--- config.mk ---
export PLATFORM = asap7
export DESIGN_NAME = decode_stage
export DESIGN_NICKNAME = d
export VERILOG_FILES = /design/src/rtl/decode_stage.sv
export SDC_FILE = /design/constraint.sdc
export NUM_CORES = 1
export LEC_CHECK = 0
export BUFFER_PORTS_ARGS = -buffer_cell BUFx4_ASAP7_75t_R
export CAP_MARGIN = 20
export CORE_MARGIN = 1
export CORE_UTILIZATION = 55
export CORNER = BC
export DETAILED_ROUTE_END_ITERATION = 16
export GPL_TIMING_DRIVEN = 1
export MAX_ROUTING_LAYER = M5
export PLACE_DENSITY = 0.89
export SETUP_SLACK_MARGIN = 15.0
export SYNTH_ARGS = -nofsm -noshare
export SYNTH_HDL_FRONTEND = slang
export SYNTH_SLANG_ARGS = --single-unit
--- constraint.sdc ---
# times in ps, capacitances in fF
create_clock -name clk_i -period 1110 [get_ports clk_i]
set_clock_uncertainty 20 [all_clocks]
set_input_delay 0 -clock clk_i [delete_from_list [all_inputs] [get_ports clk_i]]
set_output_delay 0 -clock clk_i [all_outputs]
set_load 1 [all_outputs]
--- src/rtl/decode_stage.sv ---
// decode_stage: registered RV32I decode stage with a 2-entry skid buffer
// (output register OUT plus skid register SKD) and valid/ready on both sides.
// Optional feature macro: DECODE_RV32M_EN decodes RV32M (OP, funct7=0000001)
// as legal muldiv instructions; without it those encodings are illegal.
module decode_stage #(
    parameter int XLEN    = 32,
    parameter int PC_W    = 32,
    parameter int ALUOP_W = 4
) (
    input  logic               clk_i,
    input  logic               rst_i,
    input  logic               flush_i,
    input  logic               in_valid_i,
    output logic               in_ready_o,
    input  logic [31:0]        instr_i,
    input  logic [PC_W-1:0]    pc_i,
    output logic               out_valid_o,
    input  logic               out_ready_i,
    output logic [PC_W-1:0]    pc_o,
    output logic [6:0]         opcode_o,
    output logic [2:0]         funct3_o,
    output logic [4:0]         rd_o,
    output logic [4:0]         rs1_o,
    output logic [4:0]         rs2_o,
    output logic [XLEN-1:0]    imm_o,
    output logic [ALUOP_W-1:0] alu_op_o,
    output logic               alu_src_imm_o,
    output logic               reg_write_o,
    output logic               mem_read_o,
    output logic               mem_write_o,
    output logic               mem_to_reg_o,
    output logic               branch_o,
    output logic               jump_o,
    output logic               jalr_o,
    output logic               muldiv_o,
    output logic               illegal_o
);

    localparam logic [ALUOP_W-1:0] ALU_ADD    = ALUOP_W'(0);
    localparam logic [ALUOP_W-1:0] ALU_SUB    = ALUOP_W'(1);
    localparam logic [ALUOP_W-1:0] ALU_SLL    = ALUOP_W'(2);
    localparam logic [ALUOP_W-1:0] ALU_SLT    = ALUOP_W'(3);
    localparam logic [ALUOP_W-1:0] ALU_SLTU   = ALUOP_W'(4);
    localparam logic [ALUOP_W-1:0] ALU_XOR    = ALUOP_W'(5);
    localparam logic [ALUOP_W-1:0] ALU_SRL    = ALUOP_W'(6);
    localparam logic [ALUOP_W-1:0] ALU_SRA    = ALUOP_W'(7);
    localparam logic [ALUOP_W-1:0] ALU_OR     = ALUOP_W'(8);
    localparam logic [ALUOP_W-1:0] ALU_AND    = ALUOP_W'(9);
    localparam logic [ALUOP_W-1:0] ALU_PASS_B = ALUOP_W'(10);

    localparam logic [6:0] OPC_LUI    = 7'b0110111;
    localparam logic [6:0] OPC_AUIPC  = 7'b0010111;
    localparam logic [6:0] OPC_JAL    = 7'b1101111;
    localparam logic [6:0] OPC_JALR   = 7'b1100111;
    localparam logic [6:0] OPC_BRANCH = 7'b1100011;
    localparam logic [6:0] OPC_LOAD   = 7'b0000011;
    localparam logic [6:0] OPC_STORE  = 7'b0100011;
    localparam logic [6:0] OPC_OPIMM  = 7'b0010011;
    localparam logic [6:0] OPC_OP     = 7'b0110011;
    localparam logic [6:0] OPC_FENCE  = 7'b0001111;

    typedef struct packed {
        logic [PC_W-1:0]    pc;
        logic [6:0]         opcode;
        logic [2:0]         funct3;
        logic [4:0]         rd;
        logic [4:0]         rs1;
        logic [4:0]         rs2;
        logic [XLEN-1:0]    imm;
        logic [ALUOP_W-1:0] alu_op;
        logic               alu_src_imm;
        logic               reg_write;
        logic               mem_read;
        logic               mem_write;
        logic               mem_to_reg;
        logic               branch;
        logic               jump;
        logic               jalr;
        logic               muldiv;
        logic               illegal;
    } bundle_t;

    bundle_t         dec;
    bundle_t         out_q;
    bundle_t         skd_q;
    logic            out_valid_q;
    logic            skd_valid_q;
    logic            illegal;
    logic [6:0]      opcode;
    logic [2:0]      funct3;
    logic [6:0]      funct7;
    logic [XLEN-1:0] imm_i;
    logic [XLEN-1:0] imm_s;
    logic [XLEN-1:0] imm_b;
    logic [XLEN-1:0] imm_u;
    logic [XLEN-1:0] imm_j;

    function automatic logic [ALUOP_W-1:0] alu_from_f3(input logic [2:0] f3);
        case (f3)
            3'd0:    return ALU_ADD;
            3'd1:    return ALU_SLL;
            3'd2:    return ALU_SLT;
            3'd3:    return ALU_SLTU;
            3'd4:    return ALU_XOR;
            3'd5:    return ALU_SRL;
            3'd6:    return ALU_OR;
            default: return ALU_AND;
        endcase
    endfunction

    assign opcode = instr_i[6:0];
    assign funct3 = instr_i[14:12];
    assign funct7 = instr_i[31:25];
    assign imm_i  = XLEN'($signed(instr_i[31:20]));
    assign imm_s  = XLEN'($signed({instr_i[31:25], instr_i[11:7]}));
    assign imm_b  = XLEN'($signed({instr_i[31], instr_i[7], instr_i[30:25], instr_i[11:8], 1'b0}));
    assign imm_u  = XLEN'($signed({instr_i[31:12], 12'b0}));
    assign imm_j  = XLEN'($signed({instr_i[31], instr_i[19:12], instr_i[20], instr_i[30:21], 1'b0}));

    // Decode the incoming word into a bundle; illegal encodings still pass but lose their write enables.
    always_comb begin
        dec        = '0;
        illegal    = 1'b0;
        dec.pc     = pc_i;
        dec.opcode = opcode;
        dec.funct3 = funct3;
        dec.rd     = instr_i[11:7];
        dec.rs1    = instr_i[19:15];
        dec.rs2    = instr_i[24:20];
        case (opcode)
            OPC_LUI: begin
                dec.alu_op      = ALU_PASS_B;
                dec.imm         = imm_u;
                dec.alu_src_imm = 1'b1;
                dec.reg_write   = 1'b1;
            end
            OPC_AUIPC: begin
                dec.imm         = imm_u;
                dec.alu_src_imm = 1'b1;
                dec.reg_write   = 1'b1;
            end
            OPC_JAL: begin
                dec.jump      = 1'b1;
                dec.imm       = imm_j;
                dec.reg_write = 1'b1;
            end
            OPC_JALR: begin
                dec.jalr        = 1'b1;
                dec.imm         = imm_i;
                dec.alu_src_imm = 1'b1;
                dec.reg_write   = 1'b1;
                illegal         = (funct3 != 3'b000);
            end
            OPC_BRANCH: begin
                dec.branch = 1'b1;
                dec.imm    = imm_b;
                case (funct3)
                    3'b000, 3'b001: dec.alu_op = ALU_SUB;
                    3'b100, 3'b101: dec.alu_op = ALU_SLT;
                    3'b110, 3'b111: dec.alu_op = ALU_SLTU;
                    default:        illegal    = 1'b1;
                endcase
            end
            OPC_LOAD: begin
                dec.imm         = imm_i;
                dec.alu_src_imm = 1'b1;
                dec.mem_read    = 1'b1;
                dec.mem_to_reg  = 1'b1;
                dec.reg_write   = 1'b1;
                illegal         = (funct3 == 3'b011) || (funct3 == 3'b110) || (funct3 == 3'b111);
            end
            OPC_STORE: begin
                dec.imm         = imm_s;
                dec.alu_src_imm = 1'b1;
                dec.mem_write   = 1'b1;
                illegal         = (funct3 > 3'b010);
            end
            OPC_OPIMM: begin
                dec.imm         = imm_i;
                dec.alu_src_imm = 1'b1;
                dec.reg_write   = 1'b1;
                dec.alu_op      = alu_from_f3(funct3);
                if (funct3 == 3'b001) begin
                    illegal = (funct7 != 7'b0000000);
                end else if (funct3 == 3'b101) begin
                    if (funct7 == 7'b0100000) begin
                        dec.alu_op = ALU_SRA;
                    end else if (funct7 != 7'b0000000) begin
                        illegal = 1'b1;
                    end
                end
            end
            OPC_OP: begin
                dec.reg_write = 1'b1;
                if (funct7 == 7'b0000000) begin
                    dec.alu_op = alu_from_f3(funct3);
                end else if (funct7 == 7'b0100000 && funct3 == 3'b000) begin
                    dec.alu_op = ALU_SUB;
                end else if (funct7 == 7'b0100000 && funct3 == 3'b101) begin
                    dec.alu_op = ALU_SRA;
                end else if (funct7 == 7'b0000001) begin
`ifdef DECODE_RV32M_EN
                    dec.muldiv = 1'b1;
                    dec.alu_op = ALU_ADD;
`else
                    illegal = 1'b1;
`endif
                end else begin
                    illegal = 1'b1;
                end
            end
            OPC_FENCE: begin
                illegal = (funct3 != 3'b000);
            end
            default: begin
                illegal = 1'b1;
            end
        endcase
        if (illegal) begin
            dec.illegal   = 1'b1;
            dec.reg_write = 1'b0;
            dec.mem_read  = 1'b0;
            dec.mem_write = 1'b0;
            dec.alu_op    = ALU_ADD;
        end
    end

    // OUT/SKD skid buffer: drain OUT, refill from SKD, then park a new word in OUT or SKD; flush clears both.
    always_ff @(posedge clk_i or posedge rst_i) begin
        if (rst_i) begin
            out_valid_q <= 1'b0;
            skd_valid_q <= 1'b0;
            out_q       <= '0;
            skd_q       <= '0;
        end else if (flush_i) begin
            out_valid_q <= 1'b0;
            skd_valid_q <= 1'b0;
        end else if (!out_valid_q || out_ready_i) begin
            if (skd_valid_q) begin
                out_q       <= skd_q;
                out_valid_q <= 1'b1;
                skd_valid_q <= 1'b0;
            end else if (in_valid_i) begin
                out_q       <= dec;
                out_valid_q <= 1'b1;
            end else begin
                out_valid_q <= 1'b0;
            end
        end else if (in_valid_i && !skd_valid_q) begin
            skd_q       <= dec;
            skd_valid_q <= 1'b1;
        end
    end

    assign in_ready_o    = !skd_valid_q;
    assign out_valid_o   = out_valid_q;
    assign pc_o          = out_q.pc;
    assign opcode_o      = out_q.opcode;
    assign funct3_o      = out_q.funct3;
    assign rd_o          = out_q.rd;
    assign rs1_o         = out_q.rs1;
    assign rs2_o         = out_q.rs2;
    assign imm_o         = out_q.imm;
    assign alu_op_o      = out_q.alu_op;
    assign alu_src_imm_o = out_q.alu_src_imm;
    assign reg_write_o   = out_q.reg_write;
    assign mem_read_o    = out_q.mem_read;
    assign mem_write_o   = out_q.mem_write;
    assign mem_to_reg_o  = out_q.mem_to_reg;
    assign branch_o      = out_q.branch;
    assign jump_o        = out_q.jump;
    assign jalr_o        = out_q.jalr;
    assign muldiv_o      = out_q.muldiv;
    assign illegal_o     = out_q.illegal;

endmodule

--- asap7_excerpts/config.mk ---
# Some lines of asap7/config.mk
# A value set with ?= is a default, which the design's own settings replace.
export DONT_USE_CELLS          = *x1p*_ASAP7* *xp*_ASAP7*
export DONT_USE_CELLS          += SDF* ICG*
export IO_PLACER_H             ?= M4
export IO_PLACER_V             ?= M5
export PLACE_DENSITY ?= 0.60
export MIN_ROUTING_LAYER       ?= M2
export MIN_CLK_ROUTING_LAYER   ?= M4
export MAX_ROUTING_LAYER       ?= M7
--- asap7_excerpts/tech.lef ---
# Some lines of asap7/lef/asap7_tech_1x_201209.lef
LAYER M2
  TYPE ROUTING ;
  DIRECTION HORIZONTAL ;
  WIDTH 0.018 ;
  PITCH 0.045 0.036 ;
END M2
LAYER M3
  TYPE ROUTING ;
  DIRECTION VERTICAL ;
  PITCH 0.036 ;
  WIDTH 0.018 ;
END M3
LAYER M4
  TYPE ROUTING ;
  DIRECTION HORIZONTAL ;
  PITCH 0.048 ;
  WIDTH 0.024 ;
END M4
LAYER M5
  TYPE ROUTING ;
  DIRECTION VERTICAL ;
  PITCH 0.048 ;
  WIDTH 0.024 ;
END M5
LAYER M6
  TYPE ROUTING ;
  DIRECTION HORIZONTAL ;
  PITCH 0.064 ;
  WIDTH 0.032 ;
END M6
LAYER M7
  TYPE ROUTING ;
  DIRECTION VERTICAL ;
  PITCH 0.064 ;
  WIDTH 0.032 ;
  TYPE ROUTING ;
  DIRECTION VERTICAL ;
END M7
# Some lines of asap7/lef/asap7sc7p5t_28_R_1x_220121a.lef
SITE asap7sc7p5t
  CLASS CORE ;
  SIZE 0.054 BY 0.270 ;
END asap7sc7p5t
--- asap7_excerpts/setRC.tcl ---
# Some lines of asap7/setRC.tcl
# Resistance in kohm and capacitance in fF, per um of wire. Final timing uses extracted values instead.
set_layer_rc -layer M2 -resistance 4.62311E-02 -capacitance 1.84542E-01
set_layer_rc -layer M3 -resistance 3.63251E-02 -capacitance 1.53955E-01
set_layer_rc -layer M4 -resistance 2.03083E-02 -capacitance 1.89434E-01
set_layer_rc -layer M5 -resistance 1.93005E-02 -capacitance 1.71593E-01
set_layer_rc -layer M6 -resistance 1.18619E-02 -capacitance 1.76146E-01
set_layer_rc -layer M7 -resistance 1.25311E-02 -capacitance 1.47030E-01
set_wire_rc -signal -resistance 3.23151E-02 -capacitance 1.73323E-01
set_wire_rc -clock -resistance 5.13971E-02 -capacitance 1.44549E-01
--- asap7_excerpts/cells.lib ---
/* Parts of the Liberty data used for synthesis and timing (excerpt, values as in the source). It
   holds, for a selection of cell families, the type with the most instances after synthesis of run
   1. It also covers part of the worst setup path after layout of run 1. Some of that path's arcs
   have their delay table, with only the index points near the path's slews and loads. Of an arc's
   conditions, only those that set its delay on the path are kept. The other tables are samples, cut
   to their first index points. All files have the units and conditions of the first. Everything
   else is left out. */
/* asap7/lib/NLDM/asap7sc7p5t_AO_RVT_FF_nldm_211120.lib.gz */
library (asap7sc7p5t_AO_RVT_FF_nldm_211120) {
  delay_model : table_lookup;
  capacitive_load_unit (1,ff);
  leakage_power_unit : "1pW";
  time_unit : "1ps";
  voltage_unit : "1V";
  nom_temperature : 0;
  nom_voltage : 0.77;
  operating_conditions (PVT_0P77V_0C) {
    process : 1;
    temperature : 0;
    voltage : 0.77;
  }
  cell (AO21x1_ASAP7_75t_R) {
    area : 0.08748;
    leakage_power () {
      value : 82.0151;
    }
    pin (Y) {
      direction : output;
      function : "(A1 * A2) + (B)";
    }
    pin (A1) {
      direction : input;
      capacitance : 0.620008;
    }
    pin (A2) {
      direction : input;
      capacitance : 0.634173;
    }
    pin (B) {
      direction : input;
      capacitance : 0.634463;
    }
  }
}
/* asap7/lib/NLDM/asap7sc7p5t_INVBUF_RVT_FF_nldm_220122.lib.gz */
library (asap7sc7p5t_INVBUF_RVT_FF_nldm_211120) {
  lu_table_template (delay_template_7x7_x1) {
    variable_1 : input_net_transition;
    variable_2 : total_output_net_capacitance;
  }
  cell (BUFx2_ASAP7_75t_R) {
    area : 0.0729;
    pin (Y) {
      direction : output;
      function : "A";
      timing () {
        related_pin : "A";
        timing_sense : positive_unate;
        timing_type : combinational;
        cell_rise (delay_template_7x7_x1) {
          index_1 ("5, 10, 20");
          index_2 ("1.44, 2.88");
          values ( \
            "12.833, 15.1458", \
            "14.375, 16.6819", \
            "17.1077, 19.4002" \
          );
        }
      }
    }
    pin (A) {
      direction : input;
      capacitance : 0.577042;
    }
  }
  cell (BUFx6f_ASAP7_75t_R) {
    area : 0.1458;
    pin (Y) {
      direction : output;
      function : "A";
      timing () {
        related_pin : "A";
        timing_sense : positive_unate;
        timing_type : combinational;
        cell_fall (delay_template_7x7_x1) {
          index_1 ("80, 160, 320");
          index_2 ("46.08, 92.16, 184.32");
          values ( \
            "46.4456, 64.7215, 101.006", \
            "55.8543, 74.0139, 110.301", \
            "69.7688, 87.9994, 124.265" \
          );
        }
      }
    }
    pin (A) {
      direction : input;
      capacitance : 1.33316;
    }
  }
  cell (INVx1_ASAP7_75t_R) {
    area : 0.04374;
    leakage_power () {
      value : 32.6162;
    }
    pin (Y) {
      direction : output;
      function : "!A";
    }
    pin (A) {
      direction : input;
      capacitance : 0.683716;
    }
  }
  cell (INVx3_ASAP7_75t_R) {
    area : 0.0729;
    pin (Y) {
      direction : output;
      function : "!A";
      timing () {
        related_pin : "A";
        timing_sense : negative_unate;
        timing_type : combinational;
        cell_fall (delay_template_7x7_x1) {
          index_1 ("20, 40");
          index_2 ("23.04, 46.08, 92.16");
          values ( \
            "25.6521, 43.4184, 79.0566", \
            "32.1808, 49.7489, 85.6011" \
          );
        }
      }
    }
    pin (A) {
      direction : input;
      capacitance : 1.95945;
    }
  }
}
/* asap7/lib/NLDM/asap7sc7p5t_OA_RVT_FF_nldm_211120.lib.gz */
library (asap7sc7p5t_OA_RVT_FF_nldm_211120) {
  lu_table_template (delay_template_7x7_x1) {
    variable_1 : input_net_transition;
    variable_2 : total_output_net_capacitance;
  }
  cell (OA211x2_ASAP7_75t_R) {
    area : 0.11664;
    leakage_power () {
      value : 109.87;
    }
    pin (Y) {
      direction : output;
      function : "(A1 * B * C) + (A2 * B * C)";
    }
    pin (A1) {
      direction : input;
      capacitance : 0.541166;
    }
    pin (A2) {
      direction : input;
      capacitance : 0.570419;
    }
    pin (B) {
      direction : input;
      capacitance : 0.437017;
    }
    pin (C) {
      direction : input;
      capacitance : 0.447261;
    }
  }
  cell (OA21x2_ASAP7_75t_R) {
    area : 0.10206;
    pin (Y) {
      direction : output;
      function : "(A1 * B) + (A2 * B)";
      timing () {
        related_pin : "B";
        timing_sense : positive_unate;
        timing_type : combinational;
        when : "(A1 * !A2)";
        cell_rise (delay_template_7x7_x1) {
          index_1 ("10, 20, 40");
          index_2 ("1.44, 2.88, 5.76");
          values ( \
            "17.1387, 19.688, 24.067", \
            "18.9316, 21.4773, 25.8598", \
            "21.713, 24.3251, 28.7729" \
          );
        }
      }
    }
    pin (A1) {
      direction : input;
      capacitance : 0.618357;
    }
    pin (A2) {
      direction : input;
      capacitance : 0.64849;
    }
    pin (B) {
      direction : input;
      capacitance : 0.636321;
    }
  }
}
/* asap7/lib/NLDM/asap7sc7p5t_SIMPLE_RVT_FF_nldm_211120.lib.gz */
library (asap7sc7p5t_SIMPLE_RVT_FF_nldm_250407) {
  lu_table_template (delay_template_7x7) {
    variable_1 : input_net_transition;
    variable_2 : total_output_net_capacitance;
  }
  cell (NAND2x1_ASAP7_75t_R) {
    area : 0.08748;
    cell_leakage_power : 73.0228;
    leakage_power () {
      value : 73.0228;
    }
    pin (Y) {
      direction : output;
      function : "(!A) + (!B)";
      timing () {
        related_pin : "B";
        timing_sense : negative_unate;
        timing_type : combinational;
        cell_rise (delay_template_7x7) {
          index_1 ("40, 80, 160, 320");
          index_2 ("0.72, 1.44");
          values ( \
            "13.3297, 16.99", \
            "18.2496, 23.0692", \
            "25.8527, 32.0535", \
            "38.1517, 46.3585" \
          );
        }
      }
    }
    pin (A) {
      direction : input;
      capacitance : 1.07898;
    }
    pin (B) {
      direction : input;
      capacitance : 1.08055;
    }
  }
  cell (OR5x2_ASAP7_75t_R) {
    area : 0.13122;
    pin (Y) {
      direction : output;
      function : "(A) + (B) + (C) + (D) + (E)";
      timing () {
        related_pin : "A";
        timing_sense : positive_unate;
        timing_type : combinational;
        cell_fall (delay_template_7x7) {
          index_1 ("40, 80, 160, 320");
          index_2 ("46.08, 92.16");
          values ( \
            "103.211, 157.213", \
            "112.655, 166.655", \
            "126.632, 180.904", \
            "147.565, 201.838" \
          );
        }
      }
    }
    pin (A) {
      direction : input;
      capacitance : 0.567263;
    }
    pin (B) {
      direction : input;
      capacitance : 0.522543;
    }
    pin (C) {
      direction : input;
      capacitance : 0.520554;
    }
    pin (D) {
      direction : input;
      capacitance : 0.52043;
    }
    pin (E) {
      direction : input;
      capacitance : 0.562403;
    }
  }
}
/* asap7/lib/NLDM/asap7sc7p5t_SEQ_RVT_FF_nldm_220123.lib */
library (asap7sc7p5t_SEQ_RVT_FF_nldm_220123) {
  lu_table_template (delay_template_7x7) {
    variable_1 : input_net_transition;
    variable_2 : total_output_net_capacitance;
  }
  power_lut_template (passive_power_template_7x1) {
    variable_1 : input_transition_time;
  }
  cell (DFFASRHQNx1_ASAP7_75t_R) {
    area : 0.37908;
    leakage_power () {
      value : 190.671;
    }
    pin (QN) {
      direction : output;
      function : "IQN";
      timing () {
        related_pin : "CLK";
        timing_sense : non_unate;
        timing_type : rising_edge;
        cell_rise (delay_template_7x7) {
          index_1 ("5, 10, 20");
          index_2 ("2.88, 5.76");
          values ( \
            "46.3054, 55.9834", \
            "47.8334, 57.5094", \
            "50.5411, 60.2201" \
          );
        }
      }
    }
    pin (CLK) {
      direction : input;
      capacitance : 0.503152;
      internal_power () {
        when : "(!D * !RESETN * !SETN * !QN)";
        rise_power (passive_power_template_7x1) {
          index_1 ("5, 10");
          values ( \
            "0.3345, 0.32966" \
          );
        }
      }
    }
    pin (D) {
      direction : input;
      capacitance : 0.623429;
    }
    pin (RESETN) {
      direction : input;
      capacitance : 0.802909;
    }
    pin (SETN) {
      direction : input;
      capacitance : 1.16446;
    }
    ff (IQN,IQNN) {
      clear : "!SETN";
      clocked_on : "CLK";
      next_state : "!D";
      preset : "!RESETN";
    }
  }
}
# Word level (Yosys, flattened, before mapping)
# Cells that the tools add are included.
# totals
output_inout_bits	105
ff_bits	207
elab_cells	123
# op_classes
order_cmp	1
bitwise	2
mux	38
reduce_logical	27
n_eq_ne	18
# op_table
operator	count
103-bit 2-to-1 mux	2
32-bit case mux with 5 select lines	1
7-bit by 6-bit == test with 1-bit output (second input constant)	4
4-bit case mux with 7 select lines	1
1-bit 2-to-1 mux	23
7-bit == test (second input constant)	3
4-bit 2-to-1 mux	5
4-bit case mux with 4 select lines	1
7-bit by 5-bit == test with 1-bit output (second input constant)	2
3-bit == test (second input constant)	4
6-bit OR reduction	2
2-bit OR reduction	5
3-bit 2-to-1 mux	3
3-bit case mux with 3 select lines	1
7-bit by 2-bit == test with 1-bit output (second input constant)	1
7-bit by 4-bit == test with 1-bit output (second input constant)	1
7-bit zero test	1
1-bit case mux with 7 select lines	1
7-bit nonzero test	1
7-bit OR reduction	1
3-bit by 2-bit == test with 1-bit output (second input constant)	2
3-bit AND reduction	2
3-bit nonzero test	2
3-bit OR reduction	2
other kinds (8)	15

# Longest topological paths before layout
# Gate-level depths: netlist of run 1.
# depth
word_depth	9
ltp_mapped	8
ltp_nobuf	6

# Worst setup path after synthesis of run 1
# No wires, ideal clock.
# synth_timing
path_type	reg2reg
start	register skd_valid_q
end	register skd_q[102] (netlist name)
stages_incl_launch_ff	9
n_path_buf	4
setup_time_ps	14.7
path_slack_ps	883.2
t_required_ps	1075.3
arrival_time_ps	192.1
cell_sequence	DFFASRHQNx1 > BUFx3 > INVx1 > OR5x1 > BUFx2 > BUFx3 > BUFx3 > NAND2x1 > OA21x2
# synth_between
elab_chain_len	3
# synth_lines
element	line_no	source
from (decl)	87	logic skd_valid_q;
from (signal assigned)	232	skd_valid_q <= 1'b0;
from (signal assigned)	237	skd_valid_q <= 1'b0;
from (signal assigned)	242	skd_valid_q <= 1'b0;
1-bit zero test	249	end else if (in_valid_i && !skd_valid_q) begin
1-bit logical AND	249	
3-bit AND reduction (no line)	-	
to (signal assigned)	234	skd_q <= '0;
to (signal assigned)	250	skd_q <= dec;
to (decl)	85	bundle_t skd_q;
# No other way between the ends.
# A chain may end at the register's enable or synchronous reset.

# Final worst setup path of run 1
# layout_timing
start	register skd_valid_q
end	register skd_q[48] (netlist name)
# Same word-level chain as after synthesis.

# Use of the excerpt's cells after synthesis of run 1
# synth_cell_usage
cell	count	total_area_um2
DFFASRHQNx1	206	78.090
INVx1	145	6.342
NAND2x1	124	10.848
OA211x2	114	13.297
AO21x1	99	8.661
OA21x2	71	7.246
BUFx2	69	5.030
BUFx6f	3	0.437
other types (35)	215	23.634
all cells	1046	153.586

# Worst setup path after layout of run 1, arc by arc
# Extracted parasitics: loads include the wires, and delays are computed at the effective capacitance, not at the whole load.
# layout_launch
path_type	reg2reg
launch_clock_arrival_ps	71.6
# layout_arcs
cell	pins	edges	wire_delay_in_ps	in_slew_ps	output_load_fF	arc_delay_ps	out_arrival_ps
DFFASRHQNx1	CLK->QN	rise->rise	0.0	12.3	3.94	51.7	123.3
INVx3	A->Y	rise->fall	0.6	34.6	68.10	45.4	169.3
OR5x2	A->Y	fall->fall	4.9	136.7	70.24	140.4	314.6
BUFx6f	A->Y	fall->fall	6.7	205.2	90.10	58.9	380.3
NAND2x1	B->Y	fall->rise	37.6	143.7	0.83	25.2	443.0
OA21x2	B->Y	rise->rise	0.1	27.6	0.85	18.9	462.1
BUFx2	A->Y	rise->rise	0.1	10.6	0.85	13.6	475.7
# layout_capture
arrival_time_ps	475.8
t_required_ps	1145.5
path_slack_ps	669.7

==> summary.md, run 1 <==
| Metric | Value |
|---|---|
| CP Buf/Inv Count | 3 |
| CP endpoint kind | flop |
| Register area share after synthesis | 50.8% |
| CP cell instances | INVx3 -> OR5x2 -> BUFx6f -> NAND2x1 -> OA21x2 -> BUFx2 |
| Sequential cell area | 78.1 µm² |
| Setup bufs post-CTS | 0 |
| Setup TNS | 0 ps |
| LEAKAGE | 113 nW |
| Final hold violations | 0 |
| Clock buffer depth | 3 |
| DRT Pass-1 Iters | 6 |
| CTS tree | built |
| Wirelength per Cell | 2.29 µm |
| Req. time, crit path | 1146 ps |
| PortBufs | 172 |
| Root Buffer | BUFx4 |
| Die ar. | 350 µm² |
| Post-route ant nets | 0 |
| Hold Crit Class | input pin to flop |
| Die W | 18.7 µm |
| Setup crit start kind | flop |
| Post-DP HPWL | 2210 µm |
| Worst IR drop on VDD | 2170 µV |
| Iter 0 DRT Violations | 426 |
| Total power draw | 816 µW |
| Final setup viols | 0 |
| Top cells by area, synth | DFFASRHQNx1, OA211x2, NAND2x1 |
| Worst R2R Setup Slack | 670 ps |
| Post_cts resized | 0 |
| Adder-cell area share of the yosys netlist | 0% |
| Status | finished, final reports clean |
| Num Clock Sinks | 206 |
| Total number of vias | 14152 |
| Number of fill cells | 1015 |
| CP max stage cell | OR5x2 |
| Logic pwr share | 29.2% |
| Placer Congestion | 0.614 |
| Max Used Layer | M5 |
| GR Overflow Total | 0 |
| Cells after Synth | 1046 |
| Crit-path max cell delay | 140 ps |
| Final wirelength | 4490 µm |
| Mapped cell area | 154 µm² |
| Cell area power density | 3740 nW/µm² |
| Die Y | 18.7 µm |
| Power Internal | 577 µW |
| Initial Util | 56.1% |
| Slew @ Worst Pin | 245 ps |
| WP data arrival | 476 ps |
| H-tree depth | 1 |
| Remaining DRCs | 0 |
| Fmax | 2270 MHz |
| Antenna diode count | 0 |
| Worst-path fanout max | 85 |
| Ys Warns | 1 |
| Max-cap viol count | 0 |
| Synth top cells by count | DFFASRHQNx1, INVx1, NAND2x1 |
| Synth top area share | 50.8% |
| Final nets | 1894 |
| Post-synthesis compound-gate area fraction | 26.6% |
| Clock Power Share | 29.5% |
| Max-slew violation count | 0 |
| Slack of the critical path | 670 ps |
| Async set or reset register ratio after synthesis | 100% |
| Synth-to-layout area growth | 41.9% |
| Placeable Area | 274 µm² |
| I/O pin count | 174 |
| Psw | 239 µW |
| Pin count of the biggest net entering global routing | 111 |
| Layout cell share with drive strength beyond 1 | 49.4% |
| Num rows | 61 |
| Routed length on M2 | 1190 µm |
| Slew HR | 23.5% |
| Synth unique cells | 43 |
| Sequential share of power | 41.3% |
| Seq cells post-synth | 206 |
| Min Tclk post-route | 440 ps |
| WL M3 | 2380 µm |
| Final period util | 39.7% |
| Crit-path leading delay family | simple AND/OR/NAND/NOR gates |
| First-pass GRT wire length | 6230 µm |
| CTS Buf Count | 24 |
| Synth area leader | DFFASRHQNx1 |
| Post-DR vias/cell | 7.21 |
| Xor/xnor cell area share of the yosys netlist | 0.209% |
| Top FF cell, synth | DFFASRHQNx1 |
| Critical path class | flop to flop |
| CTS Hold Bufs | 305 |
| Worst-path clk slew | 14 ps |
| Vias in the first global route | 12149 |
| GR Util All Layers | 17.7% |
| Dpl ws | 700 ps |
| Syn Area/Cell | 0.147 µm² |
| Simple-gate share of the synthesized area | 13.9% |
| Top-count cell post-synth | DFFASRHQNx1 |
| Skew-Pair Late Insertion Delay | 73 ps |
| Switch share | 29.3% |
| Multi-input gate area | 62.4 µm² |
| RSZ-0062 raised after global routing | false |
| Main combinational cell family by area after synthesis | compound AO/OA/AOI/OAI gates |
| DR WL M4 | 660 µm |
power groups by stage:
stage / clock (mW) / sequential, mW / combinational [mW]
after floorplan: 0 / 0.339 / 0.122
after global placement: 0 / 0.338 / 0.174
after detailed placement: 0 / 0.339 / 0.178
after CTS: 0.238 / 0.334 / 0.218
after global routing: 0.248 / 0.338 / 0.246
final: 0.241 / 0.337 / 0.238
cell usage in the layout (no fill, tap or decap), types with 3 or more instances in the layout:
master | Yosys | routed
AND2x2 | 18 | 18
OR3x1 | 18 | 18
AO32x1 | 6 | 6
AND4x1 | 6 | 6
AO221x1 | 8 | 8
INVx3 | 0 | 3
TIEHIx1 | 1 | 206
AOI221x1 | 3 | 3
AOI21x1 | 29 | 29
AO21x2 | 4 | 4
NAND2x1 | 124 | 124
OR4x1 | 5 | 5
AND5x1 | 4 | 4
AO21x1 | 99 | 99
BUFx4 | 0 | 175
OA211x2 | 114 | 114
AO22x2 | 4 | 4
OAI22x1 | 22 | 22
NOR2x1 | 22 | 21
BUFx8 | 0 | 29
DFFASRHQNx1 | 206 | 206
INVx1 | 145 | 143
OR2x2 | 3 | 3
AND3x1 | 16 | 16
OAI21x1 | 9 | 9
OR5x1 | 4 | 3
BUFx3 | 12 | 5
OA21x2 | 71 | 71
BUFx2 | 69 | 458
per-stage QoR:
step / area [µm²] / hold slack (ps) / utilization [%] / cells
2_1_floorplan: 163 / -16.6 / - / 1251
3_3_place_gp: 178 / 1.66 / 64.9 / 1467
3_5_place_dp: 178 / 1.77 / 65.1 / 1468
4_1_cts: 207 / -37.1 / 75.5 / 1814
5_1_grt: 218 / 0.252 / 79.6 / 1962
6_report: 218 / 0.747 / 79.6 / 1962
worst register-to-register path: stages (launching register included):
cell	delay [ps]
DFFASRHQNx1	52
INVx3	46
OR5x2	145
BUFx6f	66
NAND2x1	63
OA21x2	19
BUFx2	14
per-layer routing:
layer / global-route usage, % / vias to the layer above
M1: - / 4910
M2: 30.9 / 7353
M3: 29.6 / 1638
M4: 2.30 / 251
M5: 3.56 / 0
M6: - / 0
M7: - / -
state kept, by name, indices dropped and copies added (netlist names):
signal and cells:
alu_op_o 4, alu_src_imm_o 1, branch_o 1, funct3_o 3
illegal_o 1, imm_o 32, jalr_o 1, jump_o 1
mem_read_o 1, mem_to_reg_o 1, mem_write_o 1, opcode_o 7
out_valid_o 1, pc_o 32, rd_o 5, reg_write_o 1
rs1_o 5, rs2_o 5, skd_q 102, skd_valid_q 1
final cells by class:
| type | instances | share of cell area (%) |
|---|---|---|
| Clock buffer | 39 | 2.78 |
| Tie cell | 207 | 4.15 |
| Clock inverter | 2 | 0.181 |
| Inverter | 146 | 2.96 |
| Timing Repair Buffer | 633 | 23.8 |
| Sequential cell | 206 | 35.8 |
| Tap cell | 122 | 1.63 |
| Multi-Input combinational cell | 607 | 28.7 |
kinds of logic (layout without fill, tap and decap cells):
kind of cell / count (synthesis) / in the layout
flip-flops: 206 / 206
other: 2 / 207
AO/OA/AOI/OAI: 372 / 372
AND/OR/NAND/NOR: 233 / 233
buffers and inverters: 231 / 820
XOR/XNOR: 2 / 2
final timing paths:
check,endpoint,depth (start not counted),from
hold reg to reg,imm_o[27],1,imm_o[27]
setup reg to reg,skd_q[48],6,skd_valid_q
setup / recovery,skd_q[48],6,skd_valid_q
max in group asynchronous,skd_q[21],10,rst_i
min in group asynchronous,skd_q[81],10,rst_i
hold / removal,skd_q[102],8,pc_i[31]
(Power assumes the default switching activity.)
==> run 2, diff against run 1 <==
Clock period 1110 ps to 420 ps, I/O delays scaled along.
==> summary.md, run 2 (synthesis gave the netlist of run 1 again) <==
| Metric | Value |
|---|---|
| Status | finished, final reports clean |
| Crit-path most repeated cell | BUFx2 |
| Setup crit start kind | flop |
| Num Clock Sinks | 206 |
| Finished Core Util | 79.5% |
| Synth-to-layout area growth | 41.8% |
| Fmax | 3140 MHz |
| Hold Slack | 1.50 ps |
| DRT Pass-1 Iters | 4 |
| Slack of the critical path | 102 ps |
| Wirelength per Cell | 2.25 µm |
| Final wirelength | 4430 µm |
| WP data arrival | 354 ps |
| Top reg by flops | skd_q |
| Post-DR vias/cell | 7.12 |
| Placed cells | 1473 |
| GR Util All Layers | 17.4% |
| Final hold violations | 0 |
| Pin count of the biggest net entering global routing | 150 |
| Slew @ Worst Pin | 268 ps |
| First-pass GRT wire length | 6150 µm |
| Number of fill cells | 1066 |
| Switch share | 29.4% |
| Psw | 623 µW |
| H-tree depth | 1 |
| Critical path class | flop to flop |
| Worst IR drop on VDD | 5810 µV |
| Final setup viols | 0 |
| Die ar. | 350 µm² |
| Max-slew violation count | 0 |
| Initial Util | 56.1% |
| Root Buffer | BUFx4 |
| CTS Buf Count | 23 |
| PortBufs | 172 |
| Placer Congestion | 0.604 |
| Sequential share of power | 42.0% |
| Hold Crit Class | input pin to flop |
| Crit-path max cell delay | 54 ps |
| Max FFs per register | 102 |
| Antenna diode count | 0 |
| Final Non-Filler Cells | 1972 |
| CP max stage cell | OA211x2 |
| Logic pwr share | 29.9% |
| Clock Power Share | 28.1% |
| Most frequent cells in the layout | BUFx2, DFFASRHQNx1, TIEHIx1, BUFx4, INVx1 |
| Post-route ant nets | 0 |
| Num rows | 61 |
| Post-DP HPWL | 2210 µm |
| Skew-Pair Late Insertion Delay | 71 ps |
| Final nets | 1904 |
| Setup bufs post-CTS | 0 |
| Req. time, crit path | 456 ps |
| Vias in the first global route | 12281 |
| Power Internal | 1.49 mW |
| Slew HR | 16.3% |
| Die Y | 18.7 µm |
| Clock buffer depth | 3 |
| CP endpoint kind | flop |
| Setup TNS | 0 ps |
| I/O pin count | 174 |
| Final Cell Area | 218 µm² |
| Worst-path clk slew | 13 ps |
| Remaining DRCs | 0 |
| GR Overflow Total | 0 |
| Most common cell after layout, fill and taps aside | BUFx2 |
| Die W | 18.7 µm |
| Min Tclk post-route | 318 ps |
| Final period util | 75.8% |
| Layout cell share with drive strength beyond 1 | 49.7% |
| LEAKAGE | 113 nW |
| Max-cap viol count | 0 |
| Total number of vias | 14040 |
| Dpl ws | 138 ps |
| RSZ-0062 raised after global routing | false |
| Cell area power density | 9720 nW/µm² |
| Iter 0 DRT Violations | 448 |
| Total power draw | 2.12 mW |
| Placeable Area | 274 µm² |
| CTS tree | built |
| CP cell instances | BUFx3 -> AND4x1 -> BUFx6f -> OA211x2 -> BUFx2 -> AOI21x1 -> BUFx2 |
| Worst-path fanout max | 54 |
| Post-DP Area | 179 µm² |
run 2: area by class of cell:
type                       instances  area, µm²  share of cell area (%)
tie                              207       9.05                    4.16
clock buffer                      39       5.64                    2.59
inverter                         146       6.47                    2.97
tap                              122       3.56                    1.63
multi-input combinational        607       62.4                    28.7
timing repair buffer             644       52.5                    24.1
sequential                       206       78.1                    35.8
clock inverter                     1     0.0729                  0.0335
run 2: power groups by stage:
stage | Clock (mW) | Sequential [mW] | Combinational, mW
4_1_cts | 0.588 | 0.883 | 0.577
2_1_floorplan | 0 | 0.890 | 0.322
3_3_place_gp | 0 | 0.893 | 0.463
6_report | 0.595 | 0.890 | 0.632
5_1_grt | 0.615 | 0.894 | 0.654
3_5_place_dp | 0 | 0.896 | 0.468
run 2: what timing repair did:
action	CTS	global route
gates resized for setup	0	0
endpoints found under the hold margin	305	240
hold buffers	305	154
run 2: final timing paths:
kind,start,endpoint,slack [ps],depth (start not counted)
setup / recovery,skd_valid_q,skd_q[31],102,7
min in group asynchronous,rst_i,skd_q[19],6,8
hold reg to reg,imm_o[16],imm_o[16],19,1
hold / removal,instr_i[31],skd_q[25],2,8
setup reg to reg,skd_valid_q,skd_q[31],102,7
max in group asynchronous,rst_i,imm_o[12],249,9
run 2: routing by layer:
layer  track usage (%)  vias up  wire length (µm)
M6                   -        0                 0
M1                   -     4930                 -
M2                30.2     7463              1260
M5                3.31        0               190
M3                29.1     1431              2380
M7                   -        -                 0
M4                2.51      216               602
run 2: critical path: cells and delay by family, from the launching register on:
kind,cells,cell delay [ps]
and+or+nand+nor,1,26
AOI/OAI and AO/OA,2,61
buffers and inverters,4,93
DFF,1,52
==> run 3, diff against run 2 <==
Settings changed: CORE_UTILIZATION 55 to 53.
Clock period 420 ps to 290 ps, I/O delays scaled along.
==> summary.md, run 3 (synthesis gave the netlist of run 1 again) <==
| Metric | Value |
|---|---|
| Crit-path most repeated cell | BUFx2 |
| Vias in the first global route | 12143 |
| Final hold violations | 0 |
| Status | finished, final reports clean |
| Initial Util | 54.1% |
| Slew HR | 33.0% |
| Routed length on M2 | 1230 µm |
| Req. time, crit path | 335 ps |
| Die Y | 19.0 µm |
| Slew @ Worst Pin | 214 ps |
| Num rows | 62 |
| Setup bufs post-CTS | 0 |
| Hold Crit Class | input pin to flop |
| Antenna diode count | 0 |
| Sequential cell area | 78.1 µm² |
| Final nets | 1897 |
| Placeable Area | 284 µm² |
| DRT Pass-1 Iters | 4 |
| GR Overflow Total | 0 |
| Top reg by flops | skd_q |
| CTS Hold Bufs | 309 |
| CP endpoint kind | flop |
| Final setup viols | 0 |
| Worst-path fanout max | 38 |
| WL M3 | 2200 µm |
| Remaining DRCs | 0 |
| Post-DR vias/cell | 7.00 |
| Max-slew violation count | 0 |
| Critical path class | flop to flop |
| Iter 0 DRT Violations | 486 |
| Root Buffer | BUFx4 |
| CP cell instances | INVx3 -> OR5x2 -> BUFx6f -> AO221x1 -> BUFx2 -> OA21x2 -> BUFx2 |
| Hold Slack | 1.37 ps |
| Final period util | 92.6% |
| Dpl ws | 43.4 ps |
| Post-DP HPWL | 2300 µm |
| Slack of the critical path | 21.6 ps |
| Multi-input gate area | 62.4 µm² |
| CTS tree | built |
| Final wirelength | 4190 µm |
| Number of fill cells | 1163 |
| Crit-path max cell delay | 57 ps |
| Synth-to-layout area growth | 41.9% |
| Worst-path clk slew | 12 ps |
| Post-route ant nets | 0 |
| DR WL M4 | 580 µm |
| Pin count of the biggest net entering global routing | 97 |
| First-pass GRT wire length | 6180 µm |
| Min Tclk post-route | 268 ps |
| LEAKAGE | 114 nW |
| Most common cell after layout, fill and taps aside | BUFx2 |
| Die ar. | 362 µm² |
| PortBufs | 172 |
| Setup crit start kind | flop |
| Num Clock Sinks | 206 |
| I/O pin count | 174 |
| Fmax | 3730 MHz |
| Clock buffer depth | 3 |
| Skew-Pair Late Insertion Delay | 72 ps |
| Cell area power density | 13900 nW/µm² |
| Max Used Layer | M5 |
| CP max stage cell | OR5x2 |
| Max-cap viol count | 0 |
| Worst IR drop on VDD | 4860 µV |
| WP data arrival | 313 ps |
| Post_cts resized | 0 |
| Crit-path leading delay family | buffers and inverters |
| Layout cell share with drive strength beyond 1 | 49.4% |
| GR Util All Layers | 16.9% |
| Die W | 19.0 µm |
| Total number of vias | 13746 |
| RSZ-0062 raised after global routing | false |
| Most frequent cells in the layout | BUFx2, DFFASRHQNx1, TIEHIx1, BUFx4, INVx1 |
| Setup TNS | 0 ps |
| H-tree depth | 1 |
| Max FFs per register | 102 |
| CP Buf/Inv Count | 4 |
| Wirelength per Cell | 2.13 µm |
| CTS Buf Count | 25 |
| Placer Congestion | 0.619 |
run 3: cell types whose count changed in the layout (fill, tap and decap cells not counted), sizes merged:
| cell | change |
|---|---|
| INV | -1 |
| CKINVDC | +1 |
| BUF | -10 |
run 3: report_power, final:
part	leakage [nW]	internal (mW)	switching (mW)
clock	4.58	0.461	0.376
combinational	85.8	0.530	0.371
sequential	23.9	1.15	0.137
total	114	2.14	0.885
run 3: worst min-delay path, cell delays in order:
cell,delay (ps)
BUFx2,10
BUFx2,12
BUFx2,12
BUFx4,17
BUFx2,13
BUFx2,13
OA21x2,16
BUFx2,12
run 3: layer usage:
metal,track usage (%),up-vias
M7,-,-
M6,-,0
M2,29.0,7270
M4,2.61,203
M1,-,4913
M5,3.07,0
M3,28.3,1360
run 3: final timing paths:
| kind | startpoint | end | slack, ps | cells after the start |
|---|---|---|---|---|
| setup / recovery | skd_valid_q | skd_q[15] | 22 | 7 |
| hold / removal | pc_i[4] | skd_q[75] | 1 | 8 |
| setup reg to reg | skd_valid_q | skd_q[15] | 22 | 7 |
| hold reg to reg | imm_o[15] | imm_o[15] | 19 | 1 |
| max in group asynchronous | rst_i | imm_o[15] | 149 | 9 |
| min in group asynchronous | rst_i | skd_q[67] | 9 | 9 |
run 3: layout make-up:
cell class              instances  area share [%]
multi-input cells             607            28.6
clock buffers                  38            2.48
tie cells                     207            4.15
flip-flops and latches        206            35.8
clock inverters                 1           0.161
well taps                     124            1.66
inverters                     146            2.97
repair buffers                635            24.1
run 3: through the flow:
step	power (mW)	area [µm²]	utilization, %	std cells
finish	3.02	218	76.8	1964
global route	3.10	218	76.8	1964
CTS	2.95	208	73.4	1833
detailed placement	1.98	180	63.5	1485
global placement	1.97	180	63.5	1485
floorplan	1.75	163	-	1251
